<file path="src/rtl/commit_unit_if.sv">
// Commit port between the reorder buffer and the commit unit.
// The ROB drives the packet fields; the commit unit answers with the stall.
interface commit_unit_if;
    logic        in_ready;
    logic [31:0] in_value;
    logic [31:0] in_miss_addr;
    logic [31:0] in_PC;
    logic [4:0]  in_rd;
    logic [2:0]  in_exception;
    logic [2:0]  in_instr_type;
    logic        out_stall;

    modport master (
        output in_ready, in_value, in_miss_addr, in_PC, in_rd, in_exception, in_instr_type,
        input  out_stall
    );

    modport slave (
        input  in_ready, in_value, in_miss_addr, in_PC, in_rd, in_exception, in_instr_type,
        output out_stall
    );
endinterface

</file>
<file path="src/rtl/commit_unit.sv">
// In-order commit stage: register writeback, retirement count, exception entry and IRET,
// with a fixed ROB stall window after every flush.
//
// state   | meaning
// RUN     | commit packets accepted, out_stall low
// RECOVER | post-flush window, packets ignored, out_stall high
module commit_unit #(
    parameter logic [31:0] HANDLER_PC   = 32'h0000_2000,
    parameter int          FLUSH_CYCLES = 2
) (
    input  logic        clk,
    input  logic        reset,
    commit_unit_if.slave cmt,
    output logic        out_rf_we,
    output logic [4:0]  out_rf_rd,
    output logic [31:0] out_rf_value,
    output logic        out_flush,
    output logic        out_redirect,
    output logic [31:0] out_redirect_PC,
    output logic [31:0] out_rm0,
    output logic [31:0] out_rm1,
    output logic [2:0]  out_rm2,
    output logic        out_supervisor,
    output logic [31:0] out_retired
);
    localparam int CW = (FLUSH_CYCLES > 1) ? $clog2(FLUSH_CYCLES) : 1;
    localparam logic [CW-1:0] CNT_LOAD = CW'(FLUSH_CYCLES - 1);

    typedef enum logic {RUN, RECOVER} state_t;

    state_t        state, state_nxt;
    logic [CW-1:0] cnt, cnt_nxt;

    logic        rf_we_nxt, flush_nxt, redirect_nxt, sup_nxt, stall_nxt;
    logic [4:0]  rf_rd_nxt;
    logic [31:0] rf_value_nxt, redirect_pc_nxt, rm0_nxt, rm1_nxt, retired_nxt;
    logic [2:0]  rm2_nxt;

    logic [2:0]  cause;
    logic        is_iret, take_exc, writes_rf;

    // Reserved causes collapse to illegal; IRET from user mode is also illegal.
    assign cause     = (cmt.in_exception >= 3'd3) ? 3'd3 : cmt.in_exception;
    assign is_iret   = (cmt.in_instr_type == 3'd5);
    assign take_exc  = (cause != 3'd0) || (is_iret && !out_supervisor);
    assign writes_rf = (cmt.in_instr_type != 3'd3) && (cmt.in_instr_type != 3'd4);

    always_comb begin
        state_nxt       = state;
        cnt_nxt         = cnt;
        rf_we_nxt       = 1'b0;
        rf_rd_nxt       = out_rf_rd;
        rf_value_nxt    = out_rf_value;
        flush_nxt       = 1'b0;
        redirect_nxt    = 1'b0;
        redirect_pc_nxt = out_redirect_PC;
        rm0_nxt         = out_rm0;
        rm1_nxt         = out_rm1;
        rm2_nxt         = out_rm2;
        sup_nxt         = out_supervisor;
        retired_nxt     = out_retired;
        case (state)
            RUN: begin
                if (cmt.in_ready) begin
                    if (take_exc) begin
                        rm0_nxt         = cmt.in_PC;
                        rm1_nxt         = cmt.in_miss_addr;
                        rm2_nxt         = (cause != 3'd0) ? cause : 3'd3;
                        sup_nxt         = 1'b1;
                        flush_nxt       = 1'b1;
                        redirect_nxt    = 1'b1;
                        redirect_pc_nxt = HANDLER_PC;
                        state_nxt       = RECOVER;
                        cnt_nxt         = CNT_LOAD;
                    end else if (is_iret) begin
                        sup_nxt         = 1'b0;
                        flush_nxt       = 1'b1;
                        redirect_nxt    = 1'b1;
                        redirect_pc_nxt = out_rm0;
                        retired_nxt     = out_retired + 32'd1;
                        state_nxt       = RECOVER;
                        cnt_nxt         = CNT_LOAD;
                    end else begin
                        retired_nxt = out_retired + 32'd1;
                        if (writes_rf && cmt.in_rd != 5'd0) begin
                            rf_we_nxt    = 1'b1;
                            rf_rd_nxt    = cmt.in_rd;
                            rf_value_nxt = cmt.in_value;
                        end
                    end
                end
            end
            RECOVER: begin
                if (cnt == '0) state_nxt = RUN;
                else           cnt_nxt   = cnt - 1'b1;
            end
            default: state_nxt = RUN;
        endcase
        stall_nxt = (state_nxt == RECOVER);
    end

    always_ff @(posedge clk) begin
        if (reset) begin
            state           <= RUN;
            cnt             <= '0;
            cmt.out_stall   <= 1'b0;
            out_rf_we       <= 1'b0;
            out_rf_rd       <= 5'd0;
            out_rf_value    <= 32'd0;
            out_flush       <= 1'b0;
            out_redirect    <= 1'b0;
            out_redirect_PC <= 32'd0;
            out_rm0         <= 32'd0;
            out_rm1         <= 32'd0;
            out_rm2         <= 3'd0;
            out_supervisor  <= 1'b1;
            out_retired     <= 32'd0;
        end else begin
            state           <= state_nxt;
            cnt             <= cnt_nxt;
            cmt.out_stall   <= stall_nxt;
            out_rf_we       <= rf_we_nxt;
            out_rf_rd       <= rf_rd_nxt;
            out_rf_value    <= rf_value_nxt;
            out_flush       <= flush_nxt;
            out_redirect    <= redirect_nxt;
            out_redirect_PC <= redirect_pc_nxt;
            out_rm0         <= rm0_nxt;
            out_rm1         <= rm1_nxt;
            out_rm2         <= rm2_nxt;
            out_supervisor  <= sup_nxt;
            out_retired     <= retired_nxt;
        end
    end
endmodule

</file>
<file path="src/flat_wrapper.sv">
// flat-port wrapper written by rule: the top's interface ports become plain ports
module commit_unit_flat 
#(
    parameter logic [31:0] HANDLER_PC   = 32'h0000_2000,
    parameter int          FLUSH_CYCLES = 2
)
  (clk, reset, out_rf_we, out_rf_rd, out_rf_value, out_flush, out_redirect, out_redirect_PC, out_rm0, out_rm1, out_rm2, out_supervisor, out_retired, cmt_in_ready, cmt_in_value, cmt_in_miss_addr, cmt_in_PC, cmt_in_rd, cmt_in_exception, cmt_in_instr_type, cmt_out_stall);
  commit_unit_if cmt_i ();
  input  logic clk;
  input  logic reset;
  output logic out_rf_we;
  output logic [4:0] out_rf_rd;
  output logic [31:0] out_rf_value;
  output logic out_flush;
  output logic out_redirect;
  output logic [31:0] out_redirect_PC;
  output logic [31:0] out_rm0;
  output logic [31:0] out_rm1;
  output logic [2:0] out_rm2;
  output logic out_supervisor;
  output logic [31:0] out_retired;
  input wire logic [$bits(cmt_i.in_ready)-1:0] cmt_in_ready;
  input wire logic [$bits(cmt_i.in_value)-1:0] cmt_in_value;
  input wire logic [$bits(cmt_i.in_miss_addr)-1:0] cmt_in_miss_addr;
  input wire logic [$bits(cmt_i.in_PC)-1:0] cmt_in_PC;
  input wire logic [$bits(cmt_i.in_rd)-1:0] cmt_in_rd;
  input wire logic [$bits(cmt_i.in_exception)-1:0] cmt_in_exception;
  input wire logic [$bits(cmt_i.in_instr_type)-1:0] cmt_in_instr_type;
  output wire logic [$bits(cmt_i.out_stall)-1:0] cmt_out_stall;
  assign cmt_i.in_ready = cmt_in_ready;
  assign cmt_i.in_value = cmt_in_value;
  assign cmt_i.in_miss_addr = cmt_in_miss_addr;
  assign cmt_i.in_PC = cmt_in_PC;
  assign cmt_i.in_rd = cmt_in_rd;
  assign cmt_i.in_exception = cmt_in_exception;
  assign cmt_i.in_instr_type = cmt_in_instr_type;
  assign cmt_out_stall = cmt_i.out_stall;
  commit_unit #(.HANDLER_PC(HANDLER_PC), .FLUSH_CYCLES(FLUSH_CYCLES)) u_core (.clk(clk), .reset(reset), .cmt(cmt_i), .out_rf_we(out_rf_we), .out_rf_rd(out_rf_rd), .out_rf_value(out_rf_value), .out_flush(out_flush), .out_redirect(out_redirect), .out_redirect_PC(out_redirect_PC), .out_rm0(out_rm0), .out_rm1(out_rm1), .out_rm2(out_rm2), .out_supervisor(out_supervisor), .out_retired(out_retired));
endmodule
</file>
<file path="config.mk">
export PLATFORM = ihp-sg13g2
export DESIGN_NAME = commit_unit_flat
export DESIGN_NICKNAME = d
export VERILOG_FILES = /design/src/rtl/commit_unit_if.sv /design/src/rtl/commit_unit.sv /design/src/flat_wrapper.sv
export SDC_FILE = /design/constraint.sdc
export NUM_CORES = 1
export LEC_CHECK = 0
export BUFFER_PORTS_ARGS = -buffer_cell sg13g2_buf_2
export CAP_MARGIN = 15
export CORE_UTILIZATION = 55
export CTS_BUF_LIST = sg13g2_buf_2 sg13g2_buf_4 sg13g2_buf_8
export CTS_CLUSTER_SIZE = 4
export DETAILED_ROUTE_END_ITERATION = 6
export GPL_ROUTABILITY_DRIVEN = 0
export GPL_TIMING_DRIVEN = 0
export HOLD_SLACK_MARGIN = 0.1
export PLACE_DENSITY = 0.87
export SLEW_MARGIN = 30
export SYNTH_ARGS = -nofsm -noshare
export SYNTH_HDL_FRONTEND = slang
export SYNTH_SLANG_ARGS = --single-unit
</file>
<file path="constraint.sdc">
create_clock -name clk -period 1.8 [get_ports clk]
set_input_delay 0.09 -clock clk [delete_from_list [all_inputs] [get_ports clk]]
set_output_delay 0.09 -clock clk [all_outputs]
set_load 0.02 [all_outputs]
</file>
==> results.py, run 1 <==
metrics = {
    "setup_path": {
        "path_max_fanout": 8,
        "worstSetupPathType": "input port to flop",
        "worstPathArrival_ns": 1.89,
        "setup.worst_path.end_class": "flop",
        "worstSetupStartpointType": "input port",
        "crit_required_ns": 1.95,
    },
    "clock_network": {
        "numCtsBuffers": 49,
        "cts_tree": "built",
        "cts.sinks": 172,
        "clk_pin_slew_ns": 0.03,
        "ctsLongestPathBuffers": 3,
        "clk_latency_ns": 0.31,
        "clockRootBuffer": "buf_8",
        "htree_levels": 5,
    },
    "timing": {
        "finalCritPeriodShare": 0.967,
        "skew_ns": 0.00968,
        "fin_crit_ns": 1.74,
        "setup-tns-final_ns": 0,
        "drv_slew": 0,
        "relSlewSlack": 0.891,
        "timing_hold_violations_final": 0,
        "setup_viol": 0,
        "drv_fanout": 1,
        "worstMarginPinSlew_ns": 0.273,
        "max_freq_mhz": 574,
    },
    "global_route": {
        "grt_pass1_wl_mm": 68.3,
        "grt_max_degree": 17,
        "overflow": 0,
        "grt_use_total": 0.158,
        "grt_pass1_vias": 8589,
        "antenna_found_initial": 0,
    },
    "run": {
        "drv_cap": 0,
    },
    "layout": {
        "diodes": 0,
        "fin_util": 0.842,
        "drive_gt1_frac": 0.263,
        "finalNetCount": 1593,
        "area_growth_pct": 50.0,
    },
    "die": {
        "num_io_pins": 283,
        "die_h_um": 196,
        "coreArea_sq_mm": 0.0255,
        "fp.dieW_um": 196,
        "num_rows": 42,
        "well_tap_count": 0,
        "start_util": 0.562,
        "die-area_sq_mm": 0.0386,
    },
    "power_and_ir_drop": {
        "swShare": 0.183,
        "pwr-share-seq": 0.571,
        "max-vdd-ir-drop_mv": 7.29,
        "cellLeakagePower_nw": 450,
        "p_switching_mw": 1.72,
        "powerDensity_mw_per_mm2": 438,
        "internal_power_mw": 7.69,
        "pwr-share-clk": 0.343,
        "pwr-share-comb": 0.087,
        "total_power_mw": 9.41,
    },
    "yosys": {
        "syn_area_per_cell_sq_um": 17.6,
        "synth_ff_type": "dfrbpq_1",
        "ys_ff_latch": 172,
        "yosysSeqAreaShare": 0.588,
        "synth_top_area_share": 0.588,
        "yosys-top-cells-area": "dfrbpq_1 59%, nand2_1 12%, a21oi_1 8.7%",
        "ys_types": 41,
        "synth_area_sq_mm": 0.0143,
        "synth_cells": 815,
        "synth_top_cell_by_area": "dfrbpq_1",
        "synth_warnings": 1,
        "synthTopCellsByCount": "244 x nand2_1, 172 x dfrbpq_1, 138 x a21oi_1",
        "yosysMostFrequentCell": "nand2_1",
    },
    "route": {
        "drtAntennaViolNets": 0,
        "detail_route.wirelength_mm": 46.3,
        "vias": 8660,
        "first_pass_iters": 5,
        "post_drt_wl_per_cell_um": 31.0,
        "first_iter_violations": 671,
        "drc": 0,
        "vias_per_cell": 5.80,
    },
    "placed_design": {
        "port_buffers": 280,
        "dpl.hpwl_mm": 29.9,
    },
    "run_status": {
        "status": "finished, violations left",
        "violations": "fanout limit",
    },
    "worst_hold_path": {
        "hold_path_class": "input port to flop",
    },
}
worst paths after layout:
kind,start,to,slack (ns),cells after the start
setup / recovery,cmt_in_exception[1],u_core.out_rm1[20],0.06,14
hold / removal,cmt_in_ready,u_core.out_rm2[1],0.12,4
setup reg to reg,u_core.state,u_core.out_rm1[20],0.08,11
hold reg to reg,u_core.out_redirect_PC[28],u_core.out_redirect_PC[28],0.29,2
power groups by stage:
stage | clock (mW) | sequential, mW | combinational, mW
detailed placement | 0 | 5.41 | 0.613
finish | 3.23 | 5.37 | 0.814
CTS | 3.17 | 5.36 | 0.760
global route | 3.40 | 5.37 | 0.870
global placement | 0 | 5.40 | 0.563
floorplan | 0 | 5.46 | 0.259
layout by cell type, fill, tap and decap left out, types with 7 or more instances in the layout:
cell,netlist,layout
a21oi_1,138,138
dfrbpq_1,172,172
nand3_1,42,42
a21oi_2,14,14
or3_1,15,15
buf_1,28,83
o21ai_1,18,18
nor3_1,7,7
buf_2,10,296
buf_8,13,62
nand4_1,10,10
xnor2_1,14,14
inv_1,7,19
nor2_1,24,24
dlygate4sd3_1,0,105
nand2_1,244,244
tiehi,1,172
nor4_1,10,10
buf_4,10,10
final cells by class:
type	count	area [sq um]
Sequential cell	172	8430
Clock inverter	12	65.3
Multi-Input combinational cell	570	5040
Clock buffer	49	1160
Tie cell	173	1260
Inverter	7	38.1
Fill cell	838	4020
Buffer	64	820
Timing Repair Buffer	446	4710
worst max-delay path, stage by stage:
cell	delay, ns
dlygate4sd3_1	0.36
buf_2	0.09
nor3_2	0.04
buf_2	0.09
a21o_1	0.11
buf_2	0.09
buf_2	0.14
nor2_2	0.10
buf_8	0.10
buf_2	0.16
buf_8	0.12
buf_1	0.17
nand2_1	0.09
a21oi_1	0.14
cells by family (layout without fill, tap and decap cells):
logic type / Yosys count / count (layout) / share of synthesized area
other cells: 2 / 173 / 0.00101
flops: 172 / 172 / 0.588
compound gates: 172 / 172 / 0.115
simple gates: 381 / 381 / 0.219
xor+xnor: 16 / 16 / 0.0162
mux: 1 / 1 / 0.00127
buf+inv: 71 / 578 / 0.0599
per-layer routing:
layer / vias to the layer above / share of wire / routed length, um / track usage
Metal1: 4053 / - / - / -
Metal2: 4058 / 0.51 / 23500 / 0.414
Metal3: 534 / 0.40 / 18400 / 0.218
Metal4: 15 / 0.094 / 4380 / 0.0258
Metal5: - / 0.0018 / 83 / 0
metrics by stage:
stage	setup WS, ns	cell area (sq um)	instances	hold slack, ns
after CTS	0.0252	21500	1490	0.106
after global routing	-0.00272	21500	1493	0.134
after floorplan	0.546	15600	986	0.177
after global placement	0.489	18100	1266	0.260
final	0.0589	21500	1493	0.120
after detailed placement	-0.123	18500	1324	0.262
registers in the layout, indices dropped and copies added (netlist names):
register                count
u_core.out_redirect_PC     32
u_core.out_retired         32
u_core.out_rf_value        32
u_core.out_rm0             32
u_core.out_rm1             32
u_core.out_rf_rd            5
u_core.out_rm2              2
u_core.cnt                  1
u_core.out_redirect         1
u_core.out_rf_we            1
u_core.out_supervisor       1
u_core.state                1
repair_timing:
action                                  in CTS  in global routing
hold buffers                               105                  0
setup buffers                                0                  3
endpoints found under the hold margin      103                  0
endpoints found under the setup margin      18                 46
pin swaps                                    0                  1
gates resized for setup                      1                  4
Power figures use the tool's default switching activity.
==> run 2, diff against run 1 <==
--- a/config.mk
+++ b/config.mk
@@ -15,7 +15,10 @@
 export GPL_TIMING_DRIVEN = 0
 export HOLD_SLACK_MARGIN = 0.1
 export PLACE_DENSITY = 0.87
+export REMOVE_ABC_BUFFERS = 1
+export SETUP_SLACK_MARGIN = 0.4
 export SLEW_MARGIN = 30
 export SYNTH_ARGS = -nofsm -noshare
 export SYNTH_HDL_FRONTEND = slang
 export SYNTH_SLANG_ARGS = --single-unit
+export TNS_END_PERCENT = 20
==> results.py, run 2 (synthesized netlist as in run 1, its figures left out) <==
metrics = {
    "run_status": {
        "status": "finished, violations left",
        "violations": "fanout limit",
    },
    "power_and_ir_drop": {
        "internal_power_mw": 7.71,
        "pwr-share-clk": 0.344,
        "powerDensity_mw_per_mm2": 437,
        "pwr-share-seq": 0.568,
        "cellLeakagePower_nw": 456,
        "p_switching_mw": 1.74,
        "max-vdd-ir-drop_mv": 7.67,
        "swShare": 0.185,
        "pwr-share-comb": 0.088,
    },
    "route": {
        "post_drt_wl_per_cell_um": 32.2,
        "vias_per_cell": 6.01,
        "detail_route.wirelength_mm": 47.6,
        "first_iter_violations": 818,
        "drtAntennaViolNets": 0,
        "vias": 8902,
        "first_pass_iters": 5,
        "drc": 0,
    },
    "setup_path": {
        "worstSetupPathType": "flop to flop",
        "worstSetupStartpointType": "flop",
        "worstPathArrival_ns": 1.62,
        "reg2regPathDepth": 8,
        "path_max_fanout": 8,
        "r2r_start": "u_core.out_retired[4]",
        "r2r_end": "u_core.out_retired[17]",
        "crit_required_ns": 1.98,
        "reg2reg_slack_ns": 0.35,
        "setup.worst_path.end_class": "flop",
    },
    "global_route": {
        "overflow": 0,
        "antenna_found_initial": 0,
        "grt_use_total": 0.159,
        "grt_busiest_layer": "Metal2",
        "grt_pass1_wl_mm": 68.9,
        "use_metal3": 0.223,
        "grt_max_degree": 17,
        "metal2_usage": 0.419,
        "grt_util_metal4": 0.0181,
        "grt_pass1_vias": 8593,
    },
    "timing": {
        "drv_slew": 0,
        "fin_crit_ns": 1.45,
        "skew_ns": 0.00591,
        "setup_viol": 0,
        "timing_hold_violations_final": 0,
        "setup_slack_ns": 0.353,
        "finalCritPeriodShare": 0.804,
        "relSlewSlack": 0.900,
        "rsz0062_at_grt": "yes",
        "worstMarginPinSlew_ns": 0.250,
        "max_freq_mhz": 691,
        "drv_fanout": 1,
    },
    "layout": {
        "multi_input_comb_area_sq_mm": 0.00513,
        "area_growth_pct": 50.8,
        "fillers": 787,
        "drive_gt1_frac": 0.289,
        "finalNetCount": 1582,
        "diodes": 0,
        "fin_util": 0.847,
        "final_common_cell": "buf_2",
        "regArea_sq_mm": 0.00844,
        "most-common-layout-cells": "296 x buf_2, 239 x nand2_1, 172 x tiehi",
    },
    "worst_hold_path": {
        "hold_path_class": "input port to flop",
        "worstHoldPathCells": 6,
        "whs_endpoint": "u_core.out_retired[10]",
        "holdCritStartpoint": "cmt_in_ready",
    },
    "run": {
        "drv_cap": 0,
    },
    "die": {
        "fp.dieW_um": 196,
        "die_h_um": 196,
        "num_rows": 42,
        "start_util": 0.562,
        "num_io_pins": 283,
        "die-area_sq_mm": 0.0386,
        "well_tap_count": 0,
        "coreArea_sq_mm": 0.0255,
    },
    "placed_design": {
        "place_ws_ns": -0.0744,
        "dpl.hpwl_mm": 28.4,
        "port_buffers": 281,
    },
    "clock_network": {
        "cts.sinks": 172,
        "clk_latency_ns": 0.31,
        "numCtsBuffers": 49,
        "clk_pin_slew_ns": 0.03,
        "htree_levels": 5,
        "ctsLongestPathBuffers": 3,
        "cts_tree": "built",
        "clockRootBuffer": "buf_8",
    },
}
-- run 2: cell count changes in the layout (fill, tap and decap cells not counted), sizes merged --
cell,before,now
dlygate4sd2,2,0
buf,452,443
-- run 2: layout make-up --
class,instances,share of cell area
Clock buffer,49,0.0535
Clock inverter,12,0.00302
Inverter,7,0.00176
Multi-Input combinational cell,570,0.237
Sequential cell,172,0.391
Tie cell,173,0.0581
Timing Repair Buffer,499,0.256
-- run 2: what timing repair did --
item / 4_1_cts / 5_1_grt
endpoints found under the hold margin: 103 / 0
setup buffers: 12 / 8
setup endpoints to repair: 129 / 115
pin swaps: 5 / 8
gates resized for setup: 67 / 57
hold buffers: 105 / 0
-- run 2: power by group through the flow --
| stage | Combinational [mW] | Clock (mW) | Sequential [mW] |
|---|---|---|---|
| after detailed placement | 0.555 | 0 | 5.41 |
| after global placement | 0.511 | 0 | 5.40 |
| after floorplan | 0.173 | 0 | 5.46 |
| final | 0.833 | 3.25 | 5.37 |
| after global routing | 0.883 | 3.39 | 5.37 |
| after CTS | 0.731 | 3.19 | 5.36 |
-- run 2: worst max-delay path by stage --
stage,startpoint,end,slack [ns]
after floorplan,u_core.state,u_core.out_rm2[1],-0.42
after global placement,cmt_in_instr_type[1],u_core.out_rm1[26],-1.69
after detailed placement,cmt_in_exception[1],u_core.out_rm1[4],-0.07
after CTS,u_core.out_retired[5],u_core.out_retired[17],0.38
after global routing,u_core.out_retired[4],u_core.out_retired[19],0.29
final,u_core.out_retired[4],u_core.out_retired[17],0.35
-- run 2: stage by stage --
stage | instances | instance area (sq um) | power [mW] | hold slack [ns] | setup TNS (ns)
2_1_floorplan | 922 | 14800 | 5.63 | 0.140 | -27.09
3_3_place_gp | 1203 | 17300 | 5.91 | 0.259 | -152.00
3_5_place_dp | 1296 | 18000 | 5.96 | 0.263 | -0.735
4_1_cts | 1474 | 21200 | 9.28 | 0.127 | 0
5_1_grt | 1482 | 21600 | 9.65 | 0.149 | 0
6_report | 1482 | 21600 | 9.45 | 0.151 | 0
-- run 2: routing by layer --
| layer | wire length, um | up-vias |
|---|---|---|
| Metal1 | - | 4018 |
| Metal2 | 24400 | 4316 |
| Metal3 | 19400 | 556 |
| Metal4 | 3830 | 12 |
| Metal5 | 92 | - |
-- run 2: worst max-delay path, cell delays in order (launching register included) --
cell	delay (ns)
dfrbpq_2	0.19
and4_2	0.20
and3_1	0.15
nand4_1	0.22
buf_2	0.17
buf_8	0.09
buf_16	0.07
or3_2	0.16
a21oi_2	0.07
==> run 3, diff against run 2 <==
--- a/config.mk
+++ b/config.mk
@@ -5,16 +5,17 @@
 export SDC_FILE = /design/constraint.sdc
 export NUM_CORES = 1
 export LEC_CHECK = 0
+export ABC_AREA = 1
 export BUFFER_PORTS_ARGS = -buffer_cell sg13g2_buf_2
 export CAP_MARGIN = 15
-export CORE_UTILIZATION = 55
+export CORE_UTILIZATION = 52
 export CTS_BUF_LIST = sg13g2_buf_2 sg13g2_buf_4 sg13g2_buf_8
 export CTS_CLUSTER_SIZE = 4
 export DETAILED_ROUTE_END_ITERATION = 6
 export GPL_ROUTABILITY_DRIVEN = 0
 export GPL_TIMING_DRIVEN = 0
 export HOLD_SLACK_MARGIN = 0.1
-export PLACE_DENSITY = 0.87
+export PLACE_DENSITY = 0.84
 export REMOVE_ABC_BUFFERS = 1
 export SETUP_SLACK_MARGIN = 0.4
 export SLEW_MARGIN = 30
==> constraint.sdc (replaced) <==
create_clock -name clk -period 1.5 [get_ports clk]
set_input_delay 0.075 -clock clk [delete_from_list [all_inputs] [get_ports clk]]
set_output_delay 0.075 -clock clk [all_outputs]
set_load 0.02 [all_outputs]
==> results.py, run 3 <==
metrics = {
    "clock_network": {
        "cts_tree": "built",
        "cts.sinks": 172,
        "clk_latency_ns": 0.31,
        "clk_pin_slew_ns": 0.03,
        "clockRootBuffer": "buf_8",
        "ctsLongestPathBuffers": 3,
        "htree_levels": 5,
        "numCtsBuffers": 49,
    },
    "setup_path": {
        "critPathMaxStageDelay_ns": 0.19,
        "cp_slowest_cell": "dfrbpq_2",
        "worstSetupStartpointType": "flop",
        "critPathMostFrequentCell": "buf_1",
        "cp_top_family": "buffers and inverters",
        "setup.worst_path.end_class": "flop",
        "r2r_start": "u_core.state",
        "reg2reg_slack_ns": -0.51,
        "reg2regPathDepth": 24,
        "cp.buffers_inverters": 22,
        "worstSetupPathType": "flop to flop",
        "path_max_fanout": 2,
        "worstPathCellList": "inv_4, buf_1, buf_1, buf_1, buf_1, buf_1, buf_1, buf_1, buf_1, buf_1, buf_1, buf_2, buf_2, buf_2, buf_2, buf_2, buf_1, buf_1, buf_1, buf_1, buf_1, buf_2, nand2_2, nor2_2",
        "crit_required_ns": 1.68,
        "worstPathArrival_ns": 2.19,
        "r2r_end": "u_core.out_redirect",
    },
    "route": {
        "vias": 9580,
        "first_iter_violations": 1211,
        "detail_route.wirelength_mm": 55.8,
        "vias_per_cell": 6.39,
        "post_drt_wl_per_cell_um": 37.2,
        "drc": 0,
        "drtAntennaViolNets": 0,
        "first_pass_iters": 5,
    },
    "worst_hold_path": {
        "hold_path_class": "input port to flop",
        "whs_endpoint": "u_core.out_redirect_PC[29]",
        "worstHoldPathCells": 4,
        "holdCritStartpoint": "reset",
    },
    "run_status": {
        "status": "finished, violations left",
        "violations": "fanout limit, setup timing",
    },
    "yosys": {
        "synth_ff_type": "dfrbpq_1",
        "yosys-top-cells-area": "dfrbpq_1 64%, a21oi_1 7.5%, o21ai_1 7.2%",
        "syn_area_per_cell_sq_um": 17.1,
        "synth_top_cell_by_area": "dfrbpq_1",
        "yosysMostFrequentCell": "dfrbpq_1",
        "synthTopCellsByCount": "172 x dfrbpq_1, 134 x inv_1, 110 x a21oi_1",
        "yosysSeqAreaShare": 0.635,
        "synth_warnings": 1,
        "synth_top_area_share": 0.635,
        "ys_ff_latch": 172,
        "ys_types": 26,
        "synth_cells": 775,
        "synth_area_sq_mm": 0.0133,
    },
    "global_route": {
        "overflow": 0,
        "grt_pass1_vias": 8720,
        "grt_max_degree": 17,
        "antenna_found_initial": 0,
        "grt_pass1_wl_mm": 72.4,
        "grt_use_total": 0.170,
    },
    "die": {
        "num_rows": 41,
        "start_util": 0.537,
        "fp.dieW_um": 195,
        "die-area_sq_mm": 0.0379,
        "coreArea_sq_mm": 0.0247,
        "well_tap_count": 0,
        "num_io_pins": 283,
        "die_h_um": 195,
    },
    "power_and_ir_drop": {
        "pwr-share-clk": 0.340,
        "pwr-share-comb": 0.109,
        "powerDensity_mw_per_mm2": 524,
        "total_power_mw": 11.9,
        "cellLeakagePower_nw": 401,
        "pwr-share-seq": 0.551,
        "p_switching_mw": 2.40,
        "max-vdd-ir-drop_mv": 7.32,
        "internal_power_mw": 9.46,
        "swShare": 0.202,
    },
    "layout": {
        "fin_util": 0.916,
        "area_growth_pct": 70.4,
        "fin_area_sq_mm": 0.0226,
        "final_common_cell": "buf_2",
        "most-common-layout-cells": "318 x buf_2, 172 x tiehi, 165 x dfrbpq_1",
        "fillers": 543,
        "finalNetCount": 1599,
        "drive_gt1_frac": 0.354,
        "diodes": 0,
    },
    "timing": {
        "skew_ns": 0.0145,
        "fin_crit_ns": 2.01,
        "relSlewSlack": 0.861,
        "drv_fanout": 1,
        "setup-tns-final_ns": -7.80,
        "drv_slew": 0,
        "setup_viol": 26,
        "timing_hold_violations_final": 0,
        "setup_slack_ns": -0.506,
        "rsz0062_at_grt": "yes",
        "finalCritPeriodShare": 1.34,
        "worstMarginPinSlew_ns": 0.350,
        "max_freq_mhz": 499,
    },
    "placed_design": {
        "place_area_sq_mm": 0.0172,
        "place_ws_ns": -0.500,
        "port_buffers": 281,
        "dpl.hpwl_mm": 26.4,
    },
    "run": {
        "drv_cap": 0,
    },
}
-- run 3: layout make-up --
type	instances	area [sq um]	share of cell area
Sequential cell	172	8440	0.373
Inverter	136	789	0.0349
Clock inverter	12	65.3	0.00289
Tie cell	173	1260	0.0555
Clock buffer	49	1160	0.0511
Timing Repair Buffer	543	6850	0.303
Multi-Input combinational cell	414	4060	0.179
-- run 3: layer usage --
metal / GRT usage / up-vias / wire length [um]
Metal3: 0.241 / 963 / 22200
Metal5: 0.00200 / - / 331
Metal2: 0.443 / 4625 / 26200
Metal1: - / 3952 / -
Metal4: 0.0190 / 40 / 7070
-- run 3: worst reg2reg max path, delay by kind of cell, from the launching register on --
family | cells | stage delay (ns)
AND/OR/NAND/NOR | 2 | 0.13
flip-flops | 1 | 0.19
buffers and inverters | 22 | 1.55
-- run 3: repair_timing --
| action | in CTS | in global routing |
|---|---|---|
| setup endpoints to repair | 155 | 155 |
| hold buffers | 106 | 0 |
| endpoints found under the hold margin | 105 | 0 |
| resized for setup | 170 | 138 |
| pin swaps | 48 | 128 |
| setup buffers | 62 | 19 |
-- run 3: kinds of logic (layout without fill, tap and decap cells) --
kind of cell / Yosys count / after routing / synth area share
compound gates: 248 / 248 / 0.174
simple gates: 166 / 166 / 0.106
buf+inv: 187 / 740 / 0.0844
other cells: 2 / 173 / 0.00109
flops: 172 / 172 / 0.635
-- run 3: power by group through the flow --
stage	registers, mW	clock network [mW]	logic (mW)
floorplan	6.65	0	0.274
global placement	6.55	0	0.737
detailed placement	6.56	0	0.736
CTS	6.51	3.80	1.06
global route	6.54	4.17	1.36
finish	6.53	4.03	1.30
-- run 3: stage by stage --
step           instances  hold WS, ns
3_5_place_dp        1251        0.278
5_1_grt             1499        0.155
3_3_place_gp        1176        0.269
2_1_floorplan        895        0.128
4_1_cts             1480        0.118
6_report            1499        0.165
-- run 3: worst max-delay path by stage --
stage / slack, ns / start / depth (start not counted) / end
global route: -0.59 / u_core.state / 24 / u_core.out_redirect
global placement: -2.21 / cmt_in_exception[1] / 7 / u_core.out_rf_value[10]
finish: -0.51 / u_core.state / 24 / u_core.out_redirect
CTS: -0.19 / u_core.out_retired[4] / 15 / u_core.out_retired[26]
floorplan: -1.36 / u_core.state / 6 / u_core.out_rf_rd[0]
detailed placement: -0.50 / reset / 12 / u_core.out_rf_rd[4]
